<file path="src/rtl/bb_skid_buf.sv">
// Two-entry valid/ready skid buffer with fully registered data, valid and ready
// outputs, one transfer per cycle sustained, and a synchronous flush.
module bb_skid_buf #(
  parameter int            DW      = 32,
  parameter logic [DW-1:0] RST_VAL = '0
) (
  input  logic          clk,
  input  logic          rst,
  input  logic          flush,
  input  logic          s_valid,
  output logic          s_ready,
  input  logic [DW-1:0] s_data,
  output logic          m_valid,
  input  logic          m_ready,
  output logic [DW-1:0] m_data,
  output logic [1:0]    occupancy
);

  // The state encoding doubles as the occupancy count.
  typedef enum logic [1:0] {
    EMPTY = 2'd0,
    ONE   = 2'd1,
    FULL  = 2'd2
  } state_e;

  state_e        state_q, state_d;
  logic          s_ready_q, s_ready_d;
  logic          m_valid_q, m_valid_d;
  logic [DW-1:0] main_q, main_d;
  logic [DW-1:0] skid_q, skid_d;
  logic          s_fire, m_fire;

  assign s_fire = s_valid & s_ready_q;
  assign m_fire = m_valid_q & m_ready;

  always_ff @(posedge clk) begin
    if (rst) begin
      state_q   <= EMPTY;
      s_ready_q <= 1'b0;
      m_valid_q <= 1'b0;
    end else begin
      state_q   <= state_d;
      s_ready_q <= s_ready_d;
      m_valid_q <= m_valid_d;
    end
  end

  always_comb begin
    state_d = state_q;
    unique case (state_q)
      EMPTY: if (s_fire) state_d = ONE;
      ONE: begin
        if (s_fire && !m_fire)      state_d = FULL;
        else if (!s_fire && m_fire) state_d = EMPTY;
      end
      FULL:    if (m_fire) state_d = ONE;
      default: state_d = EMPTY;
    endcase
    if (flush) state_d = EMPTY;
  end

  // Handshake outputs are precomputed from the next state so they leave flops.
  always_comb begin
    s_ready_d = (state_d != FULL);
    m_valid_d = (state_d != EMPTY);
    main_d    = main_q;
    skid_d    = skid_q;
    if (!flush) begin
      unique case (state_q)
        EMPTY: if (s_fire) main_d = s_data;
        ONE: begin
          if (s_fire && m_fire)       main_d = s_data;
          else if (s_fire && !m_fire) skid_d = s_data;
        end
        FULL:    if (m_fire) main_d = skid_q;
        default: ;
      endcase
    end
  end

  // Flush leaves the payload registers untouched; only reset reloads them.
  always_ff @(posedge clk) begin
    if (rst) begin
      main_q <= RST_VAL;
      skid_q <= RST_VAL;
    end else begin
      main_q <= main_d;
      skid_q <= skid_d;
    end
  end

  assign s_ready   = s_ready_q;
  assign m_valid   = m_valid_q;
  assign m_data    = main_q;
  assign occupancy = state_q;

endmodule

</file>
<file path="config.mk">
export PLATFORM = ihp-sg13g2
export DESIGN_NAME = bb_skid_buf
export DESIGN_NICKNAME = d
export VERILOG_FILES = /design/src/rtl/bb_skid_buf.sv
export SDC_FILE = /design/constraint.sdc
export NUM_CORES = 1
export LEC_CHECK = 0
export BUFFER_PORTS_ARGS = -buffer_cell sg13g2_buf_2
export CAP_MARGIN = 5
export CORE_MARGIN = 20
export CORE_UTILIZATION = 56
export DETAILED_ROUTE_END_ITERATION = 10
export PLACE_DENSITY = 0.82
export SYNTH_ARGS = -nofsm -noshare
export SYNTH_HDL_FRONTEND = slang
export SYNTH_SLANG_ARGS = --single-unit
</file>
<file path="constraint.sdc">
create_clock -name clk -period 2.5 [get_ports clk]
set_input_delay 0.375 -clock clk [delete_from_list [all_inputs] [get_ports clk]]
set_output_delay 0.375 -clock clk [all_outputs]
set_load 0.02 [all_outputs]
</file>
Word level (Yosys, flattened, before mapping)
Cells that the tools add are included.

word-level totals
  flip-flop bits (word level) = 68
  word-level logic and storage cells = 35

cells by class
  eq/ne operators = 6
  multiplexer cells = 10
  bitwise gates (word level) = 4
  reduce and logical (&&, ||, !) cells = 10

operators with widths
  operator              count
  $mux W32              3
  $pmux W32 S3          1
  $mux W2               5
  $ne A2 B2 Y1 const B  4
  $pmux W2 S3           1
  $reduce_and A5 Y1     1
  $reduce_and A4 Y1     1
  $logic_and A1 B1 Y1   3
  $reduce_bool A3 Y1    1
  $and A1 B1 Y1         2
  $eq A2 B1 Y1 const B  1
  $eq A2 B2 Y1 const B  1
  $logic_not A1 Y1      2
  $logic_not A2 Y1      1
  $not A1 Y1            2
  $reduce_bool A2 Y1    1

Logic depth before layout (Yosys ltp)
Gate-level depths: netlist of run 1.

  depth in word-level cells = 8
  gate-level depth with buffers = 6
  gate-level depth less buffers = 4

Worst setup path after synthesis of run 1
Ideal clock, no wire load.

  path type = input to register
  start = input port s_valid
  end = register skid_q[10]
  arrival time = 1.107 ns
  data required time = 2.372 ns
  slack = 1.264 ns
  cell stages on the path = 5
  buffers on the path = 1
  path through = nand3b_1 -> nor4_2 -> buf_8 -> nand2_2 -> a21oi_2

on the way
  longest elaborated chain between the ends = 4

RTL lines
  item                                  line  source
  from (decl)                           10    input logic s_valid,
  $and A1 B1 Y1 *                       33    assign s_fire = s_valid & s_ready_q;
  $logic_and A1 B1 Y1                   72    if (s_fire && m_fire) main_d = s_data;
  $not A1 Y1 (no source line)           --
  $reduce_and A4 Y1 (no source line) *  --
  to (signal assigned)                  88    skid_q <= skid_d;
  to (decl)                             30    logic [DW-1:0] skid_q, skid_d;

Every way passes the cells marked *; elsewhere a longest branch is shown, timed or not.
A chain may end at the register's enable or synchronous reset.

Worst setup path after layout of run 1
  start = register state_q[0], in the netlist occupancy[0]
  end = register main_q[11], in the netlist m_data[11]

on the way
  longest elaborated chain between the ends = 3

RTL lines
  item                                                                        line  source
  from (decl)                                                                 26    state_e state_q, state_d;
  from (signal assigned)                                                      42    state_q <= state_d;
  $eq A2 B1 Y1 (tied with other cells)                                        69    unique case (state_q)
  $ne A2 B2 Y1 (no source line) / $reduce_bool A3 Y1 (equally long branches)  --
  $reduce_and A5 Y1 (no source line)                                          --
  to (signal assigned)                                                        87    main_q <= main_d;
  to (decl)                                                                   29    logic [DW-1:0] main_q, main_d;

Several ways; a longest one is shown, not always the timed one.

==> results of run 1 <==
[layer usage]
| layer | part of all wire (%) | GRT usage (%) | vias to the layer above |
|---|---|---|---|
| Metal3 | 43 | 11.29 | 32 |
| Metal4 | 1.3 | 0.08485 | 0 |
| Metal5 | 0 | 0 | - |
| Metal1 | - | - | 1475 |
| Metal2 | 56 | 19.11 | 1121 |
[worst max-delay path, cell delays in order, from the launching register on]
cell and delay, ps:
dfrbpq_1 230, nand2b_1 160, buf_1 190, buf_1 180, buf_1 240, mux2_1 210, and2_1 80, mux2_1 110
[cell families (layout without fill, tap and decap cells)]
family                 Yosys count  in the layout  share of synthesized area [%]
muxes                           64             64                          17.54
AOI/OAI and AO/OA               37             37                          7.703
other                            1             68                         0.1096
DFF                             68             68                          50.33
and+or+nand+nor                148            148                          20.42
buffers and inverters           27            137                          3.893
[worst paths after layout]
path	startpoint	end	slack, ps	depth (start not counted)
setup / recovery	occupancy[0]	m_data[11]	960	7
setup reg to reg	occupancy[0]	m_data[11]	960	7
hold reg to reg	skid_q[10]	skid_q[10]	300	2
hold / removal	s_data[23]	skid_q[23]	210	3
[power groups by stage]
stage                     Sequential (W)  Combinational (W)  Clock [W]
after floorplan                  0.00153          0.0000888          0
after global placement           0.00152           0.000155          0
after detailed placement         0.00152           0.000157          0
after CTS                        0.00151           0.000158   0.000821
after global routing             0.00151           0.000174   0.000861
final                            0.00151           0.000157   0.000806
[flip-flops by register name, summed over array words and instances (netlist names)]
signal     count
m_data        32
skid_q        32
occupancy      2
m_valid        1
s_ready        1
[final cells by class]
cell class	instances	area, um2	share of cell area (%)
clock buffers	17	391.9	4.770
clock inverters	12	65.32	0.7951
inverters	2	10.89	0.1325
multi-input cells	249	3023	36.79
flip-flops and latches	68	3331	40.55
tie cells	68	493.5	6.007
repair buffers	106	899.9	10.95
[per-stage QoR]
| stage | hold slack (ps) | area [um2] |
|---|---|---|
| global placement | 286.5 | 7758 |
| CTS | 203.8 | 8216 |
| detailed placement | 297.4 | 7758 |
| finish | 213.7 | 8216 |
| floorplan | 277.3 | 7105 |
| global route | 186.7 | 8216 |
[cells in the final DEF, fill, tap and decap left out]
cell       n
buf_2     72
dfrbpq_1  68
tiehi     68
mux2_1    64
nand2_1   37
and2_1    34
buf_1     34
nor2b_1   32
a21oi_2   31
nand2_2   30
buf_8     16
inv_1     14
nor2_1     4
a21oi_1    4
nor3_1     3
nand2b_1   1
nand3b_1   1
nor4_2     1
or4_2      1
o21ai_1    1
and3_1     1
or2_1      1
a221oi_1   1
nor4_1     1
nand3_1    1
buf_4      1
==> reports/qor.csv, run 1 <==
metric,value,unit
cts_buffers,17,
synth_cells,345,
dp_hpwl,9.005,mm
firstDrtPassIters,4,
yosys_warnings,1,
ir_worst_vdd,2.435,mV
synth_most_common_cell,dfrbpq_1,
post_cts.repair.setup_buffers,0,
violations,fanout limit,
synthesis.area,6619,um2
swShare,16.16,%
drive_above_1_share,29.12,%
tap_cells,0,
fmax,0.6505,GHz
dominantRegCellSynth,dfrbpq_1,
tns,0,ps
p_leak,245.0,nW
period_needed,1537,ps
clock_skew,3.223,ps
power,0.002469,W
gp_congestion,0.5040,
fin_crit_sh,61.49,%
clockPowerShare,32.7,%
setup_viol,0,
wl_metal4,142,um
pwr-share-seq,61.0,%
start_util,57.65,%
synth-seq-area-share,50.33,%
synth_seq_cells,68,
maxCapViolCount,0,
critPathArrivalTime,1750,ps
cts_tree,built,
dieArea,22120,um2
clockBufferDepth,2,
p_comb_share,6.4,%
core_area,11480,um2
fin_util,71.56,%
switching_power,0.0003990,W
ios,73,
wirelength,11.26,mm
pre_cts_slack,841.7,ps
critical_path_required,2710,ps
synth_common_cells,"dfrbpq_1 (68), mux2_1 (64), nand2_1 (37), and2_1 (34), nor2b_1 (32)",
yosys.area.top_type_share,50.33,%
via_count,2628,
wl_metal2,6.315,mm
first_global_vias,2927,
wl_per_cell,21.57,um
worstMarginPinSlew,379.2,ps
rsz0062_at_grt,false,
cts_max_level,4,
cts_root_buffer,buf_4,
path_max_fanout,8,
post-route-worst-setup-slack,962.6,ps
synth_top_cell_by_area,dfrbpq_1,
slew_headroom,84.88,%
cp-end-kind,flip-flop,
fillCellCount,575,
dieWidth,148.7,um
via_per_inst,5.034,
grt_first_pass_wirelength,18.07,mm
dpl.cell_count,493,
place.port_buffers,72,
synth_cell_types,25,
setup.worst_path.start_class,flip-flop,
ctsResizeCount,0,
die_y,148.7,um
synth_area_leaders,"dfrbpq_1 (50%), mux2_1 (18%), a21oi_2 (6.8%), nand2_2 (4.9%), and2_1 (4.7%)",
drc_errors,0,
drt_first_iter_violations,100,
grt_overflow,0,
drv_slew,0,
ant_nets,0,
p_int,0.002070,W
hold_viol,0,
drv_fanout,1,
grt_max_degree,17,
clkLatencyLatePin,330,ps
path_class,flip-flop to flip-flop,
min_path_type,input pin to flip-flop,
clkTransAtPathRegs,30,ps
wl_metal3,4.804,mm
instances_no_fill,522,
clock-sinks,68,
rows,28,
power_density,300.6,nW/um2
cts.hold.buffers_added,0,
grt.total_usage,7.379,%
status,"finished, violations left",
nets,549,
n_antenna_cell,0,
area_delta_synth_final,24.12,%
syn_avg_cell_area,19.19,um2
antenna_found_initial,0,
No activity file was read; power rests on OpenSTA's default activity.
==> inputs of run 2 (changes only) <==
--- a/config.mk
+++ b/config.mk
@@ -5,12 +5,13 @@
 export SDC_FILE = /design/constraint.sdc
 export NUM_CORES = 1
 export LEC_CHECK = 0
+export ABC_AREA = 1
 export BUFFER_PORTS_ARGS = -buffer_cell sg13g2_buf_2
 export CAP_MARGIN = 5
 export CORE_MARGIN = 20
 export CORE_UTILIZATION = 56
 export DETAILED_ROUTE_END_ITERATION = 10
-export PLACE_DENSITY = 0.82
+export PLACE_DENSITY = 0.81
 export SYNTH_ARGS = -nofsm -noshare
 export SYNTH_HDL_FRONTEND = slang
 export SYNTH_SLANG_ARGS = --single-unit
==> constraint.sdc (replaced) <==
create_clock -name clk -period 1.6 [get_ports clk]
set_input_delay 0.24 -clock clk [delete_from_list [all_inputs] [get_ports clk]]
set_output_delay 0.24 -clock clk [all_outputs]
set_load 0.02 [all_outputs]
==> run 2 against run 1 <==
The run still ends with fanout limit unresolved; utilization shrank 1.5 points; fmax increased by 18%; clock-buffer cell count did not move; critical endpoint is now m_data[20]; largest cell class unchanged.
==> reports/qor.csv, run 2 <==
metric,value,unit,change
ant_nets,0,,unchanged
nets,689,,was 549
start_util,57.72,%,was 57.65%
core_area,12310,um2,was 11480 um2
path_class,flip-flop to flip-flop,,unchanged
drive_above_1_share,29.15,%,was 29.12%
rows,29,,was 28
fillCellCount,643,,was 575
grt_first_pass_wirelength,21.62,mm,was 18.07 mm
yosys.area.top_type_share,46.87,%,was 50.33%
tns,0,ps,unchanged
grt_overflow,0,,unchanged
syn_avg_cell_area,14.78,um2,was 19.19 um2
firstDrtPassIters,4,,unchanged
n_antenna_cell,0,,unchanged
r2r_end,m_data[20],,was m_data[11]
setup.worst_path.start_class,flip-flop,,unchanged
antenna_found_initial,0,,unchanged
hold_viol,0,,unchanged
period_needed,1308,ps,was 1537 ps
synth_common_cells,"nor2_1 (98), dfrbpq_1 (68), nand2_2 (66), nor2b_1 (66), inv_1 (37)",,"was dfrbpq_1 (68), mux2_1 (64), nand2_1 (37), and2_1 (34), nor2b_1 (32)"
path_max_fanout,8,,unchanged
clkLatencyLatePin,340,ps,was 330 ps
dieWidth,152.7,um,was 148.7 um
cp-end-kind,flip-flop,,unchanged
cts_tree,built,,unchanged
synth_top_cell_by_area,dfrbpq_1,,unchanged
gp_congestion,0.5082,,was 0.5040
cts_root_buffer,buf_4,,unchanged
rsz0062_at_grt,false,,unchanged
cts.hold.buffers_added,0,,unchanged
setup_viol,0,,unchanged
dp_hpwl,10.85,mm,was 9.005 mm
critPathCapture,m_data[20],,was m_data[11]
drv_fanout,1,,unchanged
p_leak,273.2,nW,was 245.0 nW
final_cell_mix,"nor2_1 (98), buf_2 (72), dfrbpq_1 (68), tiehi (68)",,"was buf_2 (72), dfrbpq_1 (68), tiehi (68)"
synth_seq_cells,68,,unchanged
startpoint,occupancy[1],,was occupancy[0]
tap_cells,0,,unchanged
area_delta_synth_final,21.34,%,was 24.12%
rr_worst_depth,8,,was 7
drv_slew,0,,unchanged
drc_errors,0,,unchanged
synth_area_leaders,"dfrbpq_1 (47%), nand2_2 (10%), nor2_1 (10%), nor2b_1 (8.4%), nor2b_2 (5.4%)",,"was dfrbpq_1 (50%), mux2_1 (18%), a21oi_2 (6.8%), nand2_2 (4.9%), and2_1 (4.7%)"
power_density,460.6,nW/um2,was 300.6 nW/um2
ir_worst_vdd,8.106,mV,was 2.435 mV
clock-sinks,68,,unchanged
maxCapViolCount,0,,unchanged
via_per_inst,4.992,,was 5.034
dieArea,23300,um2,was 22120 um2
die_y,152.7,um,was 148.7 um
clkTransAtPathRegs,30,ps,about the same
synth_cells,481,,was 345
clockBufferDepth,2,,unchanged
fin_crit_sh,81.75,%,was 61.49%
fin_util,70.04,%,was 71.56%
critical_path_required,1820,ps,was 2710 ps
dominantRegCellSynth,dfrbpq_1,,unchanged
wirelength,13.58,mm,was 11.26 mm
first_global_vias,3294,,was 2927
grt.total_usage,8.178,%,was 7.379%
final_common_cell,nor2_1,,was buf_2
ctsResizeCount,0,,unchanged
r2r-start,occupancy[1],,was occupancy[0]
clock_skew,4.141,ps,was 3.223 ps
yosys_warnings,1,,unchanged
place.port_buffers,72,,unchanged
violations,fanout limit,,unchanged
synth_most_common_cell,nor2_1,,was dfrbpq_1
cts_max_level,4,,unchanged
via_count,3305,,was 2628
synth_cell_types,18,,was 25
r2r_slack,290,ps,was 960 ps
post_cts.repair.setup_buffers,0,,unchanged
fmax,0.7645,GHz,was 0.6505 GHz
synth-seq-area-share,46.87,%,was 50.33%
cts_buffers,17,,unchanged
grt_max_degree,17,,unchanged
status,"finished, violations left",,unchanged
drt_first_iter_violations,212,,was 100
worstMarginPinSlew,265.8,ps,was 379.2 ps
critPathArrivalTime,1530,ps,was 1750 ps
wl_per_cell,20.52,um,was 21.57 um
synthesis.area,7107,um2,was 6619 um2
slew_headroom,89.40,%,was 84.88%
min_path_type,input pin to flip-flop,,unchanged
ios,73,,unchanged
run 2: area by class of cell:
class                           instances  area (um2)  area share, %
Sequential cell                        68        3331          38.63
Inverter                               41       237.7          2.756
Timing Repair Buffer                  113       950.7          11.02
Multi-Input combinational cell        343        3153          36.57
Tie cell                               68       493.5          5.723
Clock inverter                         12       65.32         0.7574
Clock buffer                           17       391.9          4.544
run 2: how the worst min path moves through the flow:
stage | start | cells past startpoint | slack (ps) | end
2_1_floorplan | skid_q[0] | 2 | 280 | skid_q[0]
3_3_place_gp | skid_q[2] | 2 | 290 | skid_q[2]
3_5_place_dp | skid_q[24] | 2 | 300 | skid_q[24]
4_1_cts | s_data[27] | 3 | 80 | skid_q[27]
5_1_grt | s_data[18] | 3 | 70 | skid_q[18]
6_report | s_data[24] | 3 | 100 | skid_q[24]
run 2: metal layers:
metal	vias up	global-route usage, %	wire length (um)
Metal1	1801	-	-
Metal2	1409	22.99	7962
Metal3	95	11.20	5202
Metal4	0	0	419
Metal5	-	0	0
run 2: stage by stage:
step	total power (W)	hold WS (ps)	setup WS, ps	cells	area [um2]
finish	0.003973	97.89	292.0	662	8624
global route	0.004113	71.88	205.1	662	8624
CTS	0.003996	83.10	294.4	662	8624
detailed placement	0.002724	295.8	284.1	633	8167
global placement	0.002712	292.0	352.3	633	8167
floorplan	0.002619	282.9	662.3	548	7593
run 2: power by group:
group          internal [W]  switching [W]
sequential          0.00236      0.0000166
clock              0.000776       0.000494
combinational      0.000133       0.000188
total               0.00327       0.000699
run 2: cells by family after synthesis:
kind of cell	share of synthesized area, %
buffers and inverters	8.655
and+or+nand+nor	44.17
DFF	46.87
other	0.1021
AOI/OAI and AO/OA	0.2042
run 2: critical path, stage by stage, from the launching register on:
cell	delay, ps
dfrbpq_1	270
nand2_1	110
nand2_2	60
nand2_2	150
nand2_2	150
buf_1	270
nand2_2	90
nand2_2	50
nor2b_2	40
==> inputs of run 3 (changes only) <==
--- a/config.mk
+++ b/config.mk
@@ -5,13 +5,13 @@
 export SDC_FILE = /design/constraint.sdc
 export NUM_CORES = 1
 export LEC_CHECK = 0
-export ABC_AREA = 1
+export ABC_AREA = 0
 export BUFFER_PORTS_ARGS = -buffer_cell sg13g2_buf_2
 export CAP_MARGIN = 5
 export CORE_MARGIN = 20
 export CORE_UTILIZATION = 56
 export DETAILED_ROUTE_END_ITERATION = 10
-export PLACE_DENSITY = 0.81
+export PLACE_DENSITY = 0.82
 export SYNTH_ARGS = -nofsm -noshare
 export SYNTH_HDL_FRONTEND = slang
 export SYNTH_SLANG_ARGS = --single-unit
==> constraint.sdc (replaced) <==
create_clock -name clk -period 1.24 [get_ports clk]
set_input_delay 0.186 -clock clk [delete_from_list [all_inputs] [get_ports clk]]
set_output_delay 0.186 -clock clk [all_outputs]
set_load 0.02 [all_outputs]
==> run 3 against run 2 <==
The run still ends with fanout limit unresolved; clock skew fell by 1.5 ps; sequential share of layout area rose by 1.0 points; critical path depth rose by 2; utilization rose by 3.1 points; worst setup slack got worse by 270 ps; total power rose by 26%; combinational power rose by 4%; die area fell by 5.1%; sequential cell count did not move; critical path type unchanged; highest routed layer is now Metal5.
==> reports/qor.csv, run 3 (synthesized netlist as in run 1, its figures left out) <==
metric,value,unit,change
status,"finished, violations left",,unchanged
violations,fanout limit,,unchanged
drv_fanout,1,,unchanged
cp-end-kind,flip-flop,,unchanged
tap_cells,0,,unchanged
pre_cts_slack,-37.92,ps,was 284.1 ps
power,0.004993,W,was 0.003973 W
drc_errors,0,,unchanged
wirelength,12.14,mm,was 13.58 mm
via_count,2738,,was 3305
cts_buffers,17,,unchanged
nets,563,,was 689
critical_path_required,1450,ps,was 1820 ps
slew_headroom,90.89,%,was 89.40%
period_needed,1215,ps,was 1308 ps
clkTransAtPathRegs,30,ps,about the same
via_per_inst,5.108,,was 4.992
firstDrtPassIters,4,,unchanged
setup.worst_path.start_class,flip-flop,,unchanged
clock-sinks,68,,unchanged
final_common_cell,buf_2,,was nor2_1
wl_metal4,239,um,was 419 um
core_area,11480,um2,was 12310 um2
path_class,flip-flop to flip-flop,,unchanged
clockBufferDepth,2,,unchanged
cts_max_level,4,,unchanged
hold_slack,25.78,ps,was 97.89 ps
first_global_vias,3071,,was 3294
wl_metal2,6.791,mm,was 7.962 mm
final_cell_mix,"buf_2 (87), dfrbpq_1 (68), tiehi (68)",,"was nor2_1 (98), buf_2 (72), dfrbpq_1 (68), tiehi (68)"
area_delta_synth_final,26.86,%,was 21.34%
maxCapViolCount,0,,unchanged
critPathArrivalTime,1430,ps,was 1530 ps
place.port_buffers,72,,unchanged
path_max_fanout,4,,was 8
tns,0,ps,unchanged
die_y,148.7,um,was 152.7 um
p_leak,245.7,nW,was 273.2 nW
post-route-worst-setup-slack,24.52,ps,was 292.0 ps
fmax,0.8227,GHz,was 0.7645 GHz
drv_slew,0,,unchanged
swShare,16.21,%,was 17.60%
wl_per_cell,22.65,um,was 20.52 um
n_antenna_cell,0,,unchanged
setup_viol,0,,unchanged
dp_hpwl,9.486,mm,was 10.85 mm
dieArea,22120,um2,was 23300 um2
ios,73,,unchanged
min_path_type,input pin to flip-flop,,unchanged
ant_nets,0,,unchanged
wl_metal3,5.087,mm,was 5.202 mm
cts_tree,built,,unchanged
antenna_found_initial,0,,unchanged
dieWidth,148.7,um,was 152.7 um
fin_crit_sh,98.02,%,was 81.75%
clkLatencyLatePin,330,ps,was 340 ps
clockPowerShare,32.5,%,was 32.0%
grt_first_pass_wirelength,19.19,mm,was 21.62 mm
switching_power,0.0008093,W,was 0.0006992 W
drive_above_1_share,32.28,%,was 29.15%
grt_overflow,0,,unchanged
rows,28,,was 29
power_density,594.6,nW/um2,was 460.6 nW/um2
worstMarginPinSlew,228.4,ps,was 265.8 ps
cts_root_buffer,buf_4,,unchanged
p_comb_share,6.7,%,was 8.1%
fin_util,73.14,%,was 70.04%
drt_first_iter_violations,199,,was 212
ir_worst_vdd,9.471,mV,was 8.106 mV
start_util,57.65,%,was 57.72%
p_int,0.004183,W,was 0.003273 W
gp_congestion,0.4988,,was 0.5082
grt_max_degree,17,,unchanged
hold_viol,0,,unchanged
clock_skew,2.592,ps,was 4.141 ps
grt.total_usage,7.797,%,was 8.178%
pwr-share-seq,60.8,%,was 59.9%
-- run 3: cell types whose count changed in the layout (fill, tap and decap cells not counted), sizes merged, moves of 32 or more --
cell	previous run	this run
a21oi	1	35
and2	0	34
nor2b	96	32
nor2	100	4
mux2	0	64
inv	53	14
nand3	33	1
-- run 3: path summary, 6_finish.rpt --
path	start	end	slack, ps	cells after the start
setup reg to reg	s_ready	occupancy[1]	20	10
setup / recovery	s_ready	occupancy[1]	20	10
hold / removal	s_data[4]	skid_q[4]	30	3
hold reg to reg	skid_q[1]	skid_q[1]	310	2
-- run 3: area by class of cell --
class	instances	area [um2]
clock inverter	12	65.32
fill	523	3084
multi-input combinational	249	3023
tie	68	493.5
sequential	68	3331
timing repair buffer	120	1081
clock buffer	17	391.9
inverter	2	10.89
-- run 3: metrics by stage --
stage / instance area (um2) / cells
2_1_floorplan: 7105 / 412
3_3_place_gp: 7860 / 498
3_5_place_dp: 7860 / 498
4_1_cts: 8339 / 530
5_1_grt: 8397 / 536
6_report: 8397 / 536
-- run 3: worst max-delay path, stage by stage (launching register included) --
cell,delay [ps]
dfrbpq_1,210
nand3b_1,120
buf_4,110
buf_1,70
buf_1,60
buf_1,60
buf_1,70
buf_1,60
buf_1,70
o21ai_1,110
and3_1,150
-- run 3: timing repair --
action,in CTS,in global routing
setup endpoints to repair,3,35
pin swaps,1,1
gates resized for setup,0,2
setup buffers,3,6
hold buffers,0,0
-- run 3: power groups by stage --
stage,sequential [W],clock [W],combinational [W]
detailed placement,0.00307,0,0.000323
global placement,0.00307,0,0.000319
global route,0.00304,0.00174,0.000368
CTS,0.00304,0.00165,0.000327
floorplan,0.00309,0,0.000179
finish,0.00304,0.00162,0.000336
-- run 3: metal layers --
| layer | part of all wire, % | global-route usage, % |
|---|---|---|
| Metal5 | 0.18 | 0 |
| Metal2 | 56 | 20.13 |
| Metal4 | 2.0 | 0.06364 |
| Metal3 | 42 | 11.99 |
